==> config.mk <==
export PLATFORM = asap7
export DESIGN_NAME = mem_stage_ctrl_flat
export DESIGN_NICKNAME = d
export VERILOG_FILES = /design/src/rtl/mem_stage_ctrl_pkg.sv /design/src/rtl/mem_stage_ctrl_if.sv /design/src/rtl/mem_stage_ctrl.sv /design/src/flat_wrapper.sv
export SDC_FILE = /design/constraint.sdc
export NUM_CORES = 1
export LEC_CHECK = 0
export BUFFER_PORTS_ARGS = -buffer_cell BUFx2_ASAP7_75t_R
export CORE_MARGIN = 0.75
export CORE_UTILIZATION = 54
export CORNER = TC
export CTS_CLUSTER_SIZE = 10
export DETAILED_ROUTE_END_ITERATION = 6
export PLACE_DENSITY = 0.95
export SLEW_MARGIN = 20
export SYNTH_ARGS = -nofsm -noshare
export SYNTH_HDL_FRONTEND = slang
export SYNTH_SLANG_ARGS = --single-unit
==> constraint.sdc <==
# times in ps, capacitances in fF
create_clock -name clk_i -period 500 [get_ports clk_i]
set_input_delay 100 -clock clk_i [delete_from_list [all_inputs] [get_ports clk_i]]
set_output_delay 100 -clock clk_i [all_outputs]
set_load 2 [all_outputs]
==> src/rtl/mem_stage_ctrl_pkg.sv <==
// Shared types and constants for the MEM-stage data-memory access controller.
// Holds the FSM state encoding, default bus widths and the word-alignment check.
package mem_stage_ctrl_pkg;

    localparam int ADDR_W_DEF = 32;
    localparam int DATA_W_DEF = 32;

    // Low address bits that must be zero for a word access.
    localparam logic [1:0] ALIGN_MASK = 2'b11;

    typedef enum logic [1:0] {
        IDLE = 2'd0,
        REQ  = 2'd1,
        DONE = 2'd2
    } stateT;

    function automatic logic isAligned(input logic [1:0] lowBits);
        return (lowBits & ALIGN_MASK) == 2'b00;
    endfunction

endpackage

==> src/rtl/mem_stage_ctrl_if.sv <==
// Data-memory request/acknowledge bus between the MEM-stage controller and the memory.
// The controller side is the master; the memory model or SRAM wrapper is the slave.
interface mem_stage_ctrl_if
    import mem_stage_ctrl_pkg::*;
#(
    parameter int ADDR_W = ADDR_W_DEF,
    parameter int DATA_W = DATA_W_DEF
);

    logic              mem_req_o;
    logic              mem_we_o;
    logic [ADDR_W-1:0] mem_addr_o;
    logic [DATA_W-1:0] mem_wdata_o;
    logic              mem_ack_i;
    logic [DATA_W-1:0] mem_rdata_i;

    modport master (
        output mem_req_o, mem_we_o, mem_addr_o, mem_wdata_o,
        input  mem_ack_i, mem_rdata_i
    );

    modport slave (
        input  mem_req_o, mem_we_o, mem_addr_o, mem_wdata_o,
        output mem_ack_i, mem_rdata_i
    );

endinterface

==> src/rtl/mem_stage_ctrl.sv <==
// MEM-stage access controller: launches one word access per load/store, stalls the
// pipeline until the memory acknowledges, and returns load data to MEM/WB.
module mem_stage_ctrl
    import mem_stage_ctrl_pkg::*;
#(
    parameter int ADDR_W = ADDR_W_DEF,
    parameter int DATA_W = DATA_W_DEF
)(
    input  logic              clk_i,
    input  logic              rst_i,
    input  logic              start_i,
    input  logic [ADDR_W-1:0] addr_i,
    input  logic [DATA_W-1:0] wdata_i,
    input  logic              MemRead_i,
    input  logic              MemWrite_i,
    output logic [DATA_W-1:0] rdata_o,
    output logic              stall_o,
    output logic              misalign_o,
    mem_stage_ctrl_if.master  memBus
);

    stateT             state;
    logic              memReq;
    logic              memWe;
    logic [ADDR_W-1:0] memAddr;
    logic [DATA_W-1:0] memWdata;

    logic access;
    logic aligned;
    logic accept;

    // Nothing is accepted while reset is held, so stall/misalign drop with it.
    assign access     = ~rst_i & start_i & (MemRead_i | MemWrite_i);
    assign aligned    = isAligned(addr_i[1:0]);
    assign accept     = (state == IDLE) & access & aligned;
    assign stall_o    = accept | (state == REQ);
    assign misalign_o = (state == IDLE) & access & ~aligned;

    assign memBus.mem_req_o   = memReq;
    assign memBus.mem_we_o    = memWe;
    assign memBus.mem_addr_o  = memAddr;
    assign memBus.mem_wdata_o = memWdata;

    // NOTE: non-blocking assignments throughout so every register samples the
    // pre-edge values; blocking here would create order-dependent simulation.
    always_ff @(posedge clk_i or posedge rst_i) begin
        if (rst_i) begin
            state    <= IDLE;
            memReq   <= 1'b0;
            memWe    <= 1'b0;
            memAddr  <= '0;
            memWdata <= '0;
            rdata_o  <= '0;
        end else begin
            case (state)
                IDLE: begin
                    if (accept) begin
                        // A combined read+write request is serviced as a store.
                        memAddr  <= addr_i;
                        memWdata <= wdata_i;
                        memWe    <= MemWrite_i;
                        memReq   <= 1'b1;
                        state    <= REQ;
                    end
                end
                REQ: begin
                    if (memBus.mem_ack_i) begin
                        memReq <= 1'b0;
                        if (!memWe) begin
                            rdata_o <= memBus.mem_rdata_i;
                        end
                        state <= DONE;
                    end
                end
                DONE: begin
                    // EX/MEM advances at this edge; the held instruction is not re-issued.
                    state <= IDLE;
                end
                default: begin
                    memReq <= 1'b0;
                    state  <= IDLE;
                end
            endcase
        end
    end

endmodule
==> src/flat_wrapper.sv <==
// flat-port wrapper written by rule: the top's interface ports become plain ports
module mem_stage_ctrl_flat import mem_stage_ctrl_pkg::*;
#(
    parameter int ADDR_W = ADDR_W_DEF,
    parameter int DATA_W = DATA_W_DEF
)
  (clk_i, rst_i, start_i, addr_i, wdata_i, MemRead_i, MemWrite_i, rdata_o, stall_o, misalign_o, memBus_mem_req_o, memBus_mem_we_o, memBus_mem_addr_o, memBus_mem_wdata_o, memBus_mem_ack_i, memBus_mem_rdata_i);
  mem_stage_ctrl_if #(.ADDR_W(ADDR_W), .DATA_W(DATA_W)) memBus_i ();
  input  logic clk_i;
  input  logic rst_i;
  input  logic start_i;
  input  logic [ADDR_W-1:0] addr_i;
  input  logic [DATA_W-1:0] wdata_i;
  input  logic MemRead_i;
  input  logic MemWrite_i;
  output logic [DATA_W-1:0] rdata_o;
  output logic stall_o;
  output logic misalign_o;
  output wire logic [$bits(memBus_i.mem_req_o)-1:0] memBus_mem_req_o;
  output wire logic [$bits(memBus_i.mem_we_o)-1:0] memBus_mem_we_o;
  output wire logic [$bits(memBus_i.mem_addr_o)-1:0] memBus_mem_addr_o;
  output wire logic [$bits(memBus_i.mem_wdata_o)-1:0] memBus_mem_wdata_o;
  input wire logic [$bits(memBus_i.mem_ack_i)-1:0] memBus_mem_ack_i;
  input wire logic [$bits(memBus_i.mem_rdata_i)-1:0] memBus_mem_rdata_i;
  assign memBus_mem_req_o = memBus_i.mem_req_o;
  assign memBus_mem_we_o = memBus_i.mem_we_o;
  assign memBus_mem_addr_o = memBus_i.mem_addr_o;
  assign memBus_mem_wdata_o = memBus_i.mem_wdata_o;
  assign memBus_i.mem_ack_i = memBus_mem_ack_i;
  assign memBus_i.mem_rdata_i = memBus_mem_rdata_i;
  mem_stage_ctrl #(.ADDR_W(ADDR_W), .DATA_W(DATA_W)) u_core (.clk_i(clk_i), .rst_i(rst_i), .start_i(start_i), .addr_i(addr_i), .wdata_i(wdata_i), .MemRead_i(MemRead_i), .MemWrite_i(MemWrite_i), .rdata_o(rdata_o), .stall_o(stall_o), .misalign_o(misalign_o), .memBus(memBus_i));
endmodule
; After elaboration in Yosys (flattened, before gate mapping)
; Index checks and enable logic that the tools add are counted.
[classes]
bitwise = 11
mux = 6
n_reduce_logical = 6
eq_ne = 4
[ops]
columns = operator, n
row1 = $reduce_and 3->1, 2
row2 = $and 1x1->1, 5
row3 = $logic_not 2->1, 2
row4 = $mux 2, 2
row5 = $not 1->1, 4
row6 = $pmux 2 s2, 1
row7 = $reduce_and 2->1, 2
row8 = $pmux 1 s3, 1
row9 = $eq 2x1->1 const B, 1
row10 = $eq 2x2->1 const B, 1
row11 = $mux 1, 2
row12 = $ne 2x1->1 const B, 1
row13 = $ne 2x2->1 const B, 1
row14 = $or 1x1->1, 2
[word_totals]
in_bits = 102
ff_bits = 100
output_inout_bits = 100

; Longest topological paths before layout
; Gate-level depths: netlist of the first run.
[depth]
ltp_word = 7
mapped_depth = 6
mapped_depth_nobuf = 4

; Worst setup path before layout of the first run
; No wires, ideal clock.
[synth_path]
path_type = input to output
from = in MemWrite_i
to = out stall_o
arrival_time_ps = 237.0
setup_slack_ps = 163.0
required_time_ps = 400.0
n_path_buf = 1
path_stages = 5
cell_sequence = NOR2x1 > OR5x1 > NOR2x1 > BUFx6f > AO21x1
[synth_between]
elab_chain_cells = 5
[synth_lines]
columns = item, line
row1 = start: declaration, flat_wrapper.sv:15  ; input logic MemWrite_i;
row2 = $or 1x1->1, mem_stage_ctrl.sv:33  ; assign access = ~rst_i & start_i & (MemRead_i | MemWrite_i);
row3 = $and 1x1->1, mem_stage_ctrl.sv:33
row4 = $and 1x1->1 (2 in a row), mem_stage_ctrl.sv:35  ; assign accept = (state == IDLE) & access & aligned;
row5 = $or 1x1->1, mem_stage_ctrl.sv:36  ; assign stall_o = accept | (state == REQ);
row6 = end: declaration, flat_wrapper.sv:17  ; output logic stall_o;
; Every way passes these cells.

; Final worst setup path of the first run
[layout_path]
from = reg u_core.state[0]
to = out misalign_o
[layout_between]
elab_chain_cells = 3
[layout_lines]
columns = item, line
row1 = start: declaration, mem_stage_ctrl.sv:22  ; stateT state;
row2 = start signal: assignment, mem_stage_ctrl.sv:48  ; state <= IDLE;
row3 = start signal: assignment, mem_stage_ctrl.sv:63  ; state <= REQ;
row4 = start signal: assignment, mem_stage_ctrl.sv:72  ; state <= DONE;
row5 = $logic_not 2->1, mem_stage_ctrl.sv:37  ; assign misalign_o = (state == IDLE) & access & ~aligned;
row6 = $and 1x1->1 (2 in a row), mem_stage_ctrl.sv:37
row7 = end: declaration, flat_wrapper.sv:18  ; output logic misalign_o;
; Every way passes these cells.

==> results.md, run 1 <==
- Synthesis produced about 440 cells.
- After detailed routing, the number of remaining DRC violations is 0.
- For this run, the number of Yosys warnings is 1.
- Adding up every negative setup slack in the final design gives 0 ps.
- The count of maximum capacitance violations is 0.
- Dividing the detail-routed wire length by the instance count gives 1.62 um.
- The number of synthesized register bits is 100.
- The count of unique library cells instantiated by Yosys is 17.
- Across the VDD grid, the largest voltage drop is between 4 and 5 mV.
- The standard cell area after detailed placement is ~84 um2.
- Pin placement for this block handled roughly 200 I/O pins.
- The minimum period implied by the final worst setup slack is approximately 390 ps.
- The leakage power total is approximately 57 nW.
- The complex-gate fraction of the synthesized area is 0.157.
- After synthesis the cells add up to approximately 64 um2.
- The longest clock path from root to sink contains 2 buffers.
- TritonCTS built the clock tree.
- The die outline width is around 12 um.
- Headroom to the max-slew limit came out at 0.358.
- The maximum frequency from static timing analysis is 2570 MHz.
- The filler cells instantiated in the layout total ~540.
- The run finished with clean final reports.
- The total vias in the final route is 4916.
- After clock tree synthesis, the setup repair step added 0 buffers.
- Along the worst hold path, the cell count comes to 2.
- After detailed routing, the total wire length is 1320 um.
- The required arrival time at the worst endpoint is 400 ps.
- The share of cells above drive strength 1 is 0.439.
- The total congestion overflow after global routing is 0.
- The launching element type of the critical path is a register.
- Setup slack on the worst reg-to-reg path comes out at 184 ps.
- The clock transition time at the flip-flop clock pins of the worst setup and hold paths is roughly 26 ps.
- The number of clock sinks is 100.
- The worst hold path begins at memBus_mem_ack_i.
- Summing all non-filler instances in the final layout gives an area of ~86 um2.
- The die area is about 150 um2.
- Data on the critical path arrives at its endpoint at slightly below 300 ps.
- The library cell used most frequently in the layout, excluding fill and tap cells, is BUFx2.
- Entering global routing, the biggest net connects 67 pins.
- On the final layout, the worst clock skew is between 3 and 4 ps.
- Routability-driven placement finished with a final weighted congestion of just under 0.6.
- The clock root buffer master is BUFx4.
- From bottom edge to top edge, the die measures 12.4 um.
- Row generation in the floorplan step produced 40 rows.
- Of the available clock period, the critical path in the final layout requires 0.778.
- The repair_antennas step left the layout with diodes totalling 0.
- In the routed layout, each cell is associated on average with a via count of just over 6.
- The type of element capturing the critical path is an output port.
- Once detail routing completed, the nets flagged for antenna violations numbered 0.
- The H-tree generated during clock tree synthesis spans 3 levels.
- The initial utilization of the core area, before any placement, comes to 0.548.
- The category of the most critical setup path is register to output port.
- For the worst flop-to-flop path, the logic depth is 5.
- The synthesized area per cell is about 0.15 um2.
- In the layout the commonest cells are BUFx2, INVx1, DFFASRHQNx1, TIEHIx1, OA21x2.
- After clock tree synthesis, the flow added hold-fix buffers numbering 0.
- The placed wire-length estimate is about 1000 um.
- TritonCTS created 9 clock buffers.
- The first global-routing pass estimated approximately 2100 um of wire.
- Setup violations remaining at the end of the flow were counted as 0.
- In this run the tool buffered the top-level ports with approximately 200 buffer cells.
- The via count of the first global-routing pass is around 4.8k.
- Of the total synthesized cell area, the portion taken by full adders, half adders and majority gates is 0.
- The capture endpoint of the worst hold path is u_core.state[1].
- By area, the combinational part of the netlist is dominated by compound AO/OA/AOI/OAI gates.
- The placeable core region is 117 um2.
- The detailed-routing iteration count for the pre-antenna-repair pass is 4.
- Of the total synthesized cell area, the portion taken by XOR and XNOR cells is 0.
- For the worst-skew pair, the clock arrives at the later sink with an insertion delay of 63 ps.
- Setup repair after global routing left no endpoint under its margin.
- In this run, post-CTS repair resized a total of 0 instances.
- The signed area change from the synthesized netlist to the final layout is 33.3%.
- The path class of the tightest hold or removal check is input pin to register.
- The number of nets in the layout is about 830.
- Of the total synthesized cell area, the portion taken by AND, OR, NAND and NOR gates is 0.142.
- The number of pins with negative max-slew slack in the final report came to 0.
- The critical register-to-register path startpoint is u_core.state[0].
- The total power divided by cell area is approximately 9200 mW/mm2.
- The endpoint of the worst register-to-register path is u_core.memBus.mem_wdata_o[29].
- The overall power consumption is approximately 0.8 mW.
- In the global route stage, overall resource usage came out at 0.105.
- The number of failing hold endpoints at the final stage is 0.
- For the pin with the worst max-slew slack, the measured transition is just over 200 ps.
- The initial detailed-routing violation count is approximately 120.
- The share of the Yosys chip area taken by registers is 0.590.
- In this run the worst path has a maximum fanout of 21.
[final cells by class]
cell class | instances | area (um2) | area share
flip-flops and latches | 100 | 37.9 | 0.442
multi-input cells | 203 | 19.2 | 0.225
repair buffers | 207 | 15.2 | 0.178
inverters | 105 | 4.62 | 0.0539
tie cells | 100 | 4.37 | 0.0510
well taps | 80 | 2.33 | 0.0272
clock buffers | 14 | 1.85 | 0.0216
clock inverters | 2 | 0.146 | 0.00170
[critical path, cell delays in order, from the launching register on]
cell,delay [ps]
DFFASRHQNx1,71
INVx1,19
OR5x1,53
BUFx3,39
NOR2x1,15
BUFx2,23
[layer usage]
layer  GRT usage  wire length [um]  vias up
M1             -                 -     1829
M2         0.227               403     2521
M3         0.201               614      450
M4        0.0437               204      116
M5        0.0504                95        0
M6             0                 0        0
M7             0                 0        -
[state kept, by name, summed over array words and instances, names as in the netlist]
register	count
u_core.memBus.mem_addr_o	32
u_core.memBus.mem_wdata_o	32
u_core.rdata_o	32
u_core.state	2
u_core.memBus.mem_req_o	1
u_core.memBus.mem_we_o	1
[cell usage after synthesis]
cell / instances / area share
INVx1: 105 / 0.071
DFFASRHQNx1: 100 / 0.59
OA21x2: 95 / 0.15
OR3x1: 63 / 0.086
NAND2x1: 32 / 0.044
BUFx2: 15 / 0.017
BUFx3: 6 / 0.0082
BUFx4f: 5 / 0.0091
NOR2x1: 5 / 0.0068
AO21x1: 3 / 0.0041
BUFx6f: 2 / 0.0045
AND3x1: 1 / 0.0014
OA33x2: 1 / 0.0023
OR2x2: 1 / 0.0014
OR4x1: 1 / 0.0016
OR5x1: 1 / 0.0018
TIEHIx1: 1 / 0.00068
[where the power goes]
part           leakage [nW]  switching, mW  total [mW]  internal (mW)
Clock                  2.56         0.0729       0.144         0.0708
Sequential             18.6         0.0330       0.351          0.318
Combinational          35.6          0.143       0.297          0.154
[through the flow]
step / instances / setup WS (ps) / hold WS (ps) / utilization
5_1_grt: 811 / 97.7 / 48.5 / 0.731
6_report: 811 / 111 / 53.5 / 0.731
3_3_place_gp: 795 / 138 / 60.6 / 0.714
2_1_floorplan: 536 / 135 / 57.2 / -
3_5_place_dp: 795 / 137 / 60.9 / 0.714
4_1_cts: 811 / 112 / 50.9 / 0.731
[worst max-delay path by stage]
| stage | startpoint | endpoint | cells after the start |
|---|---|---|---|
| after floorplan | rst_i | u_core.memBus.mem_addr_o[0] | 1 |
| after global placement | MemWrite_i | misalign_o | 6 |
| after detailed placement | MemWrite_i | misalign_o | 6 |
| after CTS | u_core.state[0] | misalign_o | 5 |
| after global routing | u_core.state[0] | misalign_o | 5 |
| final | u_core.state[0] | misalign_o | 5 |
[cells by family after synthesis]
logic type	after synthesis
buffers and inverters	133
AO/OA/AOI/OAI	99
flip-flops	100
other	1
AND/OR/NAND/NOR	104
Note: power is estimated with default switching activity, not from simulation.
==> run 2, diff against run 1 <==
CORE_UTILIZATION = 45   (was 54)
PLACE_DENSITY = 0.9   (was 0.95)
clock period = 332 ps   (was 500 ps; I/O delays follow)
==> results.md, run 2 (synthesis results as in run 1) <==
- The latest clock arrival within the worst-skew pair is 64 ps (about the same).
- The total congestion overflow after global routing was 0 (unchanged).
- The number of failing setup endpoints in the final timing report came to 0 (unchanged).
- The height of the chip is 13.5 um (+8.4%).
- The per-cell via count in the routed design is 6.01 (-0.80%).
- The worst IR drop on VDD came to 3.35 mV (-31%).
- The sum of buffers and inverters on the critical path is 3 (unchanged).
- The number of clock sinks is 100 (unchanged).
- The post-layout utilization of the core came to 0.609 (-0.122).
- The register-to-register setup slack is 43 ps (-141 ps).
- The number of ports placed on the die boundary is 202 (unchanged).
- The tightest slew margin relative to the limit is 0.194 (-0.164).
- The hold slack was 20.1 ps (-33.3 ps).
- The library cells used most frequently in the layout, excluding fill and tap cells, are BUFx2, INVx1, DFFASRHQNx1, TIEHIx1, OA21x2.
- The clock tree skew after final layout was 3.32 ps (-0.0752 ps).
- The gate family responsible for the most delay along the worst path is flip-flops.
- The site row count is 44 (+10%).
- The die outline width came to 13.5 um (+8.4%).
- The number of nets in the layout was 836 (+0.97%).
- The type of element capturing the critical path is an output port.
- The total vias in the final route is 4955 (+0.79%).
- The placeable core region is 142 um2 (+21%).
- For hold timing, the worst endpoint is u_core.rdata_o[5].
- The detailed-routing iteration count for the pre-antenna-repair pass is 4 (unchanged).
- The actual transition at the worst max-transition pin is 258 ps (+52.3 ps).
- The number of port buffers is 201 (unchanged).
- The routed length per instance is 1.67 um (+2.9%).
- The biggest cell delay along the critical path is 66 ps (-4 ps).
- The setup total negative slack is 0 ps (unchanged).
- In this run the critical register-to-register path is captured at u_core.memBus.mem_wdata_o[9].
- The total CTS buffers is 9 (unchanged).
- Setup repair after global routing left no endpoint under its margin.
- The length in cells of the worst reg-to-reg path is 7 (+2).
- The final antenna-violating net count is 0 (unchanged).
- The total length of routed wires was 1380 um (+4.6%).
- The cell at the slowest stage of the critical path is DFFASRHQNx1.
- The flow ran to the end, and the final reports show no timing, DRC or antenna violations.
- By startpoint and endpoint, the worst setup path is classified as register to output port.
- Leaving out fill and tap cells, the most frequent cell in the layout is BUFx2.
- The via count of the first global-routing pass came to 4773 (+0.42%).
- The critical register-to-register path startpoint is u_core.state[0].
- The final-layout fill cell count came to 737 (+35%).
- The starting utilization of the core area came to 0.453 (-0.0950).
- The number of failing hold endpoints at the final stage is 0 (unchanged).
- The clock tree buffer depth is 2 (unchanged).
- The required arrival time at the worst endpoint is 266 ps (-134 ps).
- The min-delay analysis places its worst path in the category input pin to register.
- The hold path startpoint is memBus_mem_rdata_i[5].
- The routability congestion estimate is 0.580 (+0.29%).
- The total power divided by cell area is 13600 mW/mm2 (+47%).
- Clock tree synthesis selected as its root buffer the cell BUFx4.
- Walking the worst path, the cells encountered are INVx2 -> OR5x1 -> BUFx3 -> NOR2x1 -> BUFx2.
- The initial detailed-routing violation count is 126 (+5.9%).
- The cts-stage hold buffer count is 0 (unchanged).
- The DRC violation count after routing is 0 (unchanged).
- The minimum period implied by the final worst setup slack is 320 ps.
- The count of maximum capacitance violations is 0 (unchanged).
- The depth of the worst hold-timing path was 2 (unchanged).
- The signed area change from the synthesized netlist to the final layout is 34.3%.
- The number of antenna cells inserted is 0 (unchanged).
- The clock transition time at the flip-flop clock pins of the worst setup and hold paths came to 26 ps (about the same).
- The placed wire-length estimate is 1020 um (+0.74%).
- The wire length of the first global-routing pass is 2180 um (+4.4%).
- The arrival time at the worst endpoint is 254 ps (-36 ps).
- The share of cells above drive strength 1 is 0.444 (+0.00517).
- The maximum frequency from static timing analysis is ~3100 MHz.
- The worst setup path is launched from a register.
- The combined global-route utilization of all metal layers is 0.0950 (-0.00986).
- The leakage power total is 57.9 nW (+2.2%).
- TritonCTS built the clock tree.
- The maximum level of the CTS H-tree is 3 (unchanged).
- The die area is 181 um2 (+17%).
- The ratio of final minimum period to clock period is 0.964.
- The maximum fanout encountered on the critical timing path is 3 (-86%).
- The number of pins with negative max-slew slack in the final report came to 0 (unchanged).
- The largest net degree at the start of global routing came to 101 (+51%).
[run 2: changes by cell type in the layout (fill, tap and decap cells not counted), sizes merged]
cell / before / now
BUF: 221 / 227
INV: 107 / 106
[run 2: per-layer routing]
layer,GRT usage,wire (um),vias to the layer above
M6,0,0,0
M2,0.201,455,2596
M4,0.0437,191,128
M7,0,0,-
M3,0.181,637,389
M5,0.0460,93,0
M1,-,-,1842
[run 2: worst max path at each step]
stage	cells past startpoint	startpoint	slack, ps	end
global placement	6	MemWrite_i	42	u_core.memBus.mem_wdata_o[16]
detailed placement	6	MemWrite_i	35	u_core.memBus.mem_wdata_o[19]
global route	5	u_core.state[1]	0.4	misalign_o
finish	5	u_core.state[0]	12	misalign_o
floorplan	1	rst_i	0.3	u_core.memBus.mem_addr_o[0]
CTS	5	u_core.state[0]	2	stall_o
[run 2: cell type report]
class / instances / area (um2) / area share
flip-flops and latches: 100 / 37.9 / 0.439
multi-input cells: 203 / 19.2 / 0.223
repair buffers: 215 / 16.1 / 0.186
inverters: 105 / 4.64 / 0.0537
tie cells: 100 / 4.37 / 0.0507
well taps: 88 / 2.57 / 0.0297
clock buffers: 12 / 1.50 / 0.0174
clock inverters: 1 / 0.0729 / 0.000844
[run 2: where the power goes]
group / internal (mW) / switching [mW]
clock: 0.0855 / 0.107
combinational: 0.233 / 0.216
sequential: 0.480 / 0.0492
total: 0.799 / 0.372
[run 2: per-stage QoR]
stage | area, um2 | worst slack, ps | std cells | power (mW)
5_1_grt | 86.4 | 0.450 | 824 | 1.21
6_report | 86.4 | 12.0 | 824 | 1.17
3_3_place_gp | 84.3 | 41.5 | 806 | 0.981
2_1_floorplan | 68.6 | 0.264 | 536 | 0.825
4_1_cts | 86.3 | 1.83 | 823 | 1.18
3_5_place_dp | 84.3 | 35.3 | 806 | 0.988
[run 2: worst register-to-register path, stage by stage, from the launching register on]
cell         delay (ps)
DFFASRHQNx1          66
INVx2                14
OR5x1                50
BUFx3                25
BUFx3                20
BUFx3                37
OR3x1                55
OA21x2               18
[run 2: what timing repair did]
item	in CTS	in global routing
gates resized for setup	0	1
endpoints found under the setup margin	1	2
pin swaps	1	2
setup buffers	4	1
==> run 3, diff against run 2 <==
CORE_UTILIZATION = 46   (was 45)
CTS_BUF_LIST = BUFx8_ASAP7_75t_R   (was not set)
PLACE_DENSITY = 0.91   (was 0.9)
==> results.md, run 3 (synthesis results as in run 1) <==
- The number of antenna cells inserted is 0 (unchanged).
- The initial detailed-routing violation count is 122 (-3.2%).
- The number of failing setup endpoints in the final timing report is 0 (unchanged).
- The type of the worst min-delay path is input pin to register.
- The total power divided by cell area is 14000 mW/mm2 (+3.2%).
- In the layout the commonest cells are BUFx2, INVx1, DFFASRHQNx1, TIEHIx1, OA21x2.
- The placed wire-length estimate is 1070 um (+5.2%).
- The height of the chip is 13.3 um (-0.97%).
- The proportion of power drawn by the clock network is 0.193 (+0.029).
- The leakage power total is 58.9 nW (+1.7%).
- The combined global-route utilization of all metal layers is 0.0993 (+0.00436).
- The total vias in the final route is 5074 (+2.4%).
- The tightest slew margin relative to the limit is 0.521 (+0.327).
- The number of pins with negative max-slew slack in the final report was 0 (unchanged).
- The tree is rooted in a BUFx8.
- The routed length per instance came to 1.73 um (+3.6%).
- The number of ports placed on the die boundary is 202 (unchanged).
- The maximum frequency from static timing analysis is 3050 MHz (-2.4%).
- The total CTS buffers is 9 (unchanged).
- The setup total negative slack came to 0 ps (unchanged).
- The clock tree skew after final layout is 2.85 ps (-0.465 ps).
- The flow ran to the end, and the final reports show no timing, DRC or antenna violations.
- The starting utilization of the core area is 0.470 (+0.0169).
- The maximum fanout encountered on the critical timing path was 4 (+1).
- The least setup slack across all paths after layout is 4.08 ps (-7.93 ps).
- The switching power of the nets is 0.385 mW (+3.4%).
- The site row count came to 43 (-2.3%).
- The launching element type of the critical path is a register.
- The internal portion of total power is 0.833 mW (+4.3%).
- The total length of routed wires is 1430 um (+3.7%).
- The hold path startpoint is memBus_mem_ack_i.
- The overall power consumption came to 1.22 mW (+4.0%).
- The via count of the first global-routing pass is 4918 (+3.0%).
- The number of failing hold endpoints at the final stage was 0 (unchanged).
- The part of the total power dissipated in sequential elements is 0.436 (-0.016).
- The number of cells after detailed placement is 803 (-0.37%).
- The share of cells above drive strength 1 is 0.444 (-0.000450).
- The per-cell via count in the routed design is 6.15 (+2.3%).
- The count of maximum capacitance violations is 0 (unchanged).
- The TritonCTS clock tree is built.
- The type of element capturing the critical path is an output port.
- The die area came to 177 um2 (-1.9%).
- The startpoint identified for the worst register-to-register timing path is u_core.state[0].
- Setup repair after global routing could not meet its margin everywhere.
- The sum of buffers and inverters on the critical path is 2 (-1).
- The startpoint of the worst setup timing path is u_core.state[0].
- The final antenna-violating net count came to 0 (unchanged).
- The required arrival time at the worst endpoint is 266 ps (about the same).
- The combinational share of power came to 0.371 (-0.013).
- The commonest non-fill, non-tap cell in the layout is BUFx2.
- The biggest cell delay along the critical path came to 64 ps (-3 ps).
- The number of clock sinks is 100 (unchanged).
- The signed area change from the synthesized netlist to the final layout is 35.4%.
- The DRC violation count after routing is 0 (unchanged).
- The largest net degree at the start of global routing is 65 (-36%).
- The actual transition at the worst max-transition pin was 153 ps (-104 ps).
- The number of port buffers is 201 (unchanged).
- For this design, the slowest cell found on the critical path is DFFASRHQNx1.
- The routability congestion estimate is 0.556 (-4.0%).
- By startpoint and endpoint, the worst setup path is classified as register to output port.
- The maximum level of the CTS H-tree is 3 (unchanged).
- The ratio of final minimum period to clock period is 0.988 (+0.0239).
- The minimum period implied by the final worst setup slack is 328 ps (+7.93 ps).
- The gate family responsible for the most delay along the worst path is simple AND/OR/NAND/NOR gates.
- The net switching share of the total power was 0.316 (-0.00177).
- The clock transition time at the flip-flop clock pins of the worst setup and hold paths was 19 ps (-8 ps).
- The wire length of the first global-routing pass was 2270 um (+3.7%).
- The worst IR drop on VDD was 5.41 mV (+62%).
- The post-placement setup slack was 28.5 ps (-6.77 ps).
- The arrival time at the worst endpoint is 262 ps (+8 ps).
- The die outline width is 13.3 um (-0.97%).
- The post-layout utilization of the core is 0.637 (+0.0279).
- The detailed-routing iteration count for the pre-antenna-repair pass is 4 (unchanged).
- The total congestion overflow after global routing was 0 (unchanged).
- The latest clock arrival within the worst-skew pair is 54 ps (-9 ps).
- The placeable core region is 137 um2 (-3.6%).
- The cts-stage hold buffer count was 0 (unchanged).
- The clock tree buffer depth is 2 (unchanged).
- The post-layout instance count excluding filler cells came to 825 (+0.12%).
- The number of nets in the layout is 836 (unchanged).
- Walking the worst path, the cells encountered are INVx2 -> OR5x1 -> NOR2x1 -> AO21x1 -> BUFx3.
## run 3: changes by cell type in the layout (fill, tap and decap cells not counted)
| cell | before | now |
|---|---|---|
| BUFx10 | 2 | 0 |
| BUFx2 | 201 | 200 |
| BUFx4 | 9 | 0 |
| BUFx6f | 3 | 4 |
| BUFx8 | 1 | 11 |
| INVx1 | 103 | 105 |
| INVx3 | 2 | 3 |
| INVx5 | 0 | 1 |
## run 3: area by class of cell
cell class / instances / area [um2]
inverters: 105 / 4.64
tie cells: 100 / 4.37
multi-input cells: 203 / 19.2
clock inverters: 5 / 0.335
well taps: 86 / 2.51
flip-flops and latches: 100 / 37.9
repair buffers: 215 / 16.1
fillers: 659 / 49.6
clock buffers: 11 / 1.92
## run 3: timing repair
item                                   CTS  global route
gates resized for setup                  0             3
setup endpoints to repair                2             1
setup buffers                            2             3
endpoints found under the hold margin    0             0
gates cloned                             0             1
pin swaps                                0             1
## run 3: stage by stage
stage | hold slack [ps] | instance area, um2
CTS | 29.7 | 86.7
detailed placement | 61.1 | 84.2
global route | 29.0 | 87.1
finish | 31.7 | 87.1
global placement | 60.0 | 84.2
floorplan | 57.2 | 68.6
## run 3: worst paths after layout
check                      slack (ps)  cells after the start                            end
min in group asynchronous          39                      2   u_core.memBus.mem_addr_o[19]
setup / recovery                    4                      5                        stall_o
setup reg to reg                   35                      6              u_core.rdata_o[9]
hold reg to reg                    60                      1    u_core.memBus.mem_addr_o[1]
hold / removal                     32                      2                u_core.state[1]
max in group asynchronous         203                      3  u_core.memBus.mem_wdata_o[12]
## run 3: power groups by stage
stage	registers, mW	clock network (mW)	logic [mW]
after floorplan	0.535	0	0.290
after global placement	0.537	0	0.445
after detailed placement	0.540	0	0.450
after CTS	0.531	0.237	0.452
after global routing	0.536	0.248	0.473
final	0.531	0.235	0.452
## run 3: metal layers
| metal | track usage | wire [um] | up-vias |
|---|---|---|---|
| M7 | 0 | 1 | - |
| M6 | 0 | 0 | 2 |
| M5 | 0.0418 | 77 | 2 |
| M4 | 0.0412 | 206 | 114 |
| M3 | 0.193 | 678 | 474 |
| M2 | 0.216 | 463 | 2637 |
| M1 | - | - | 1845 |
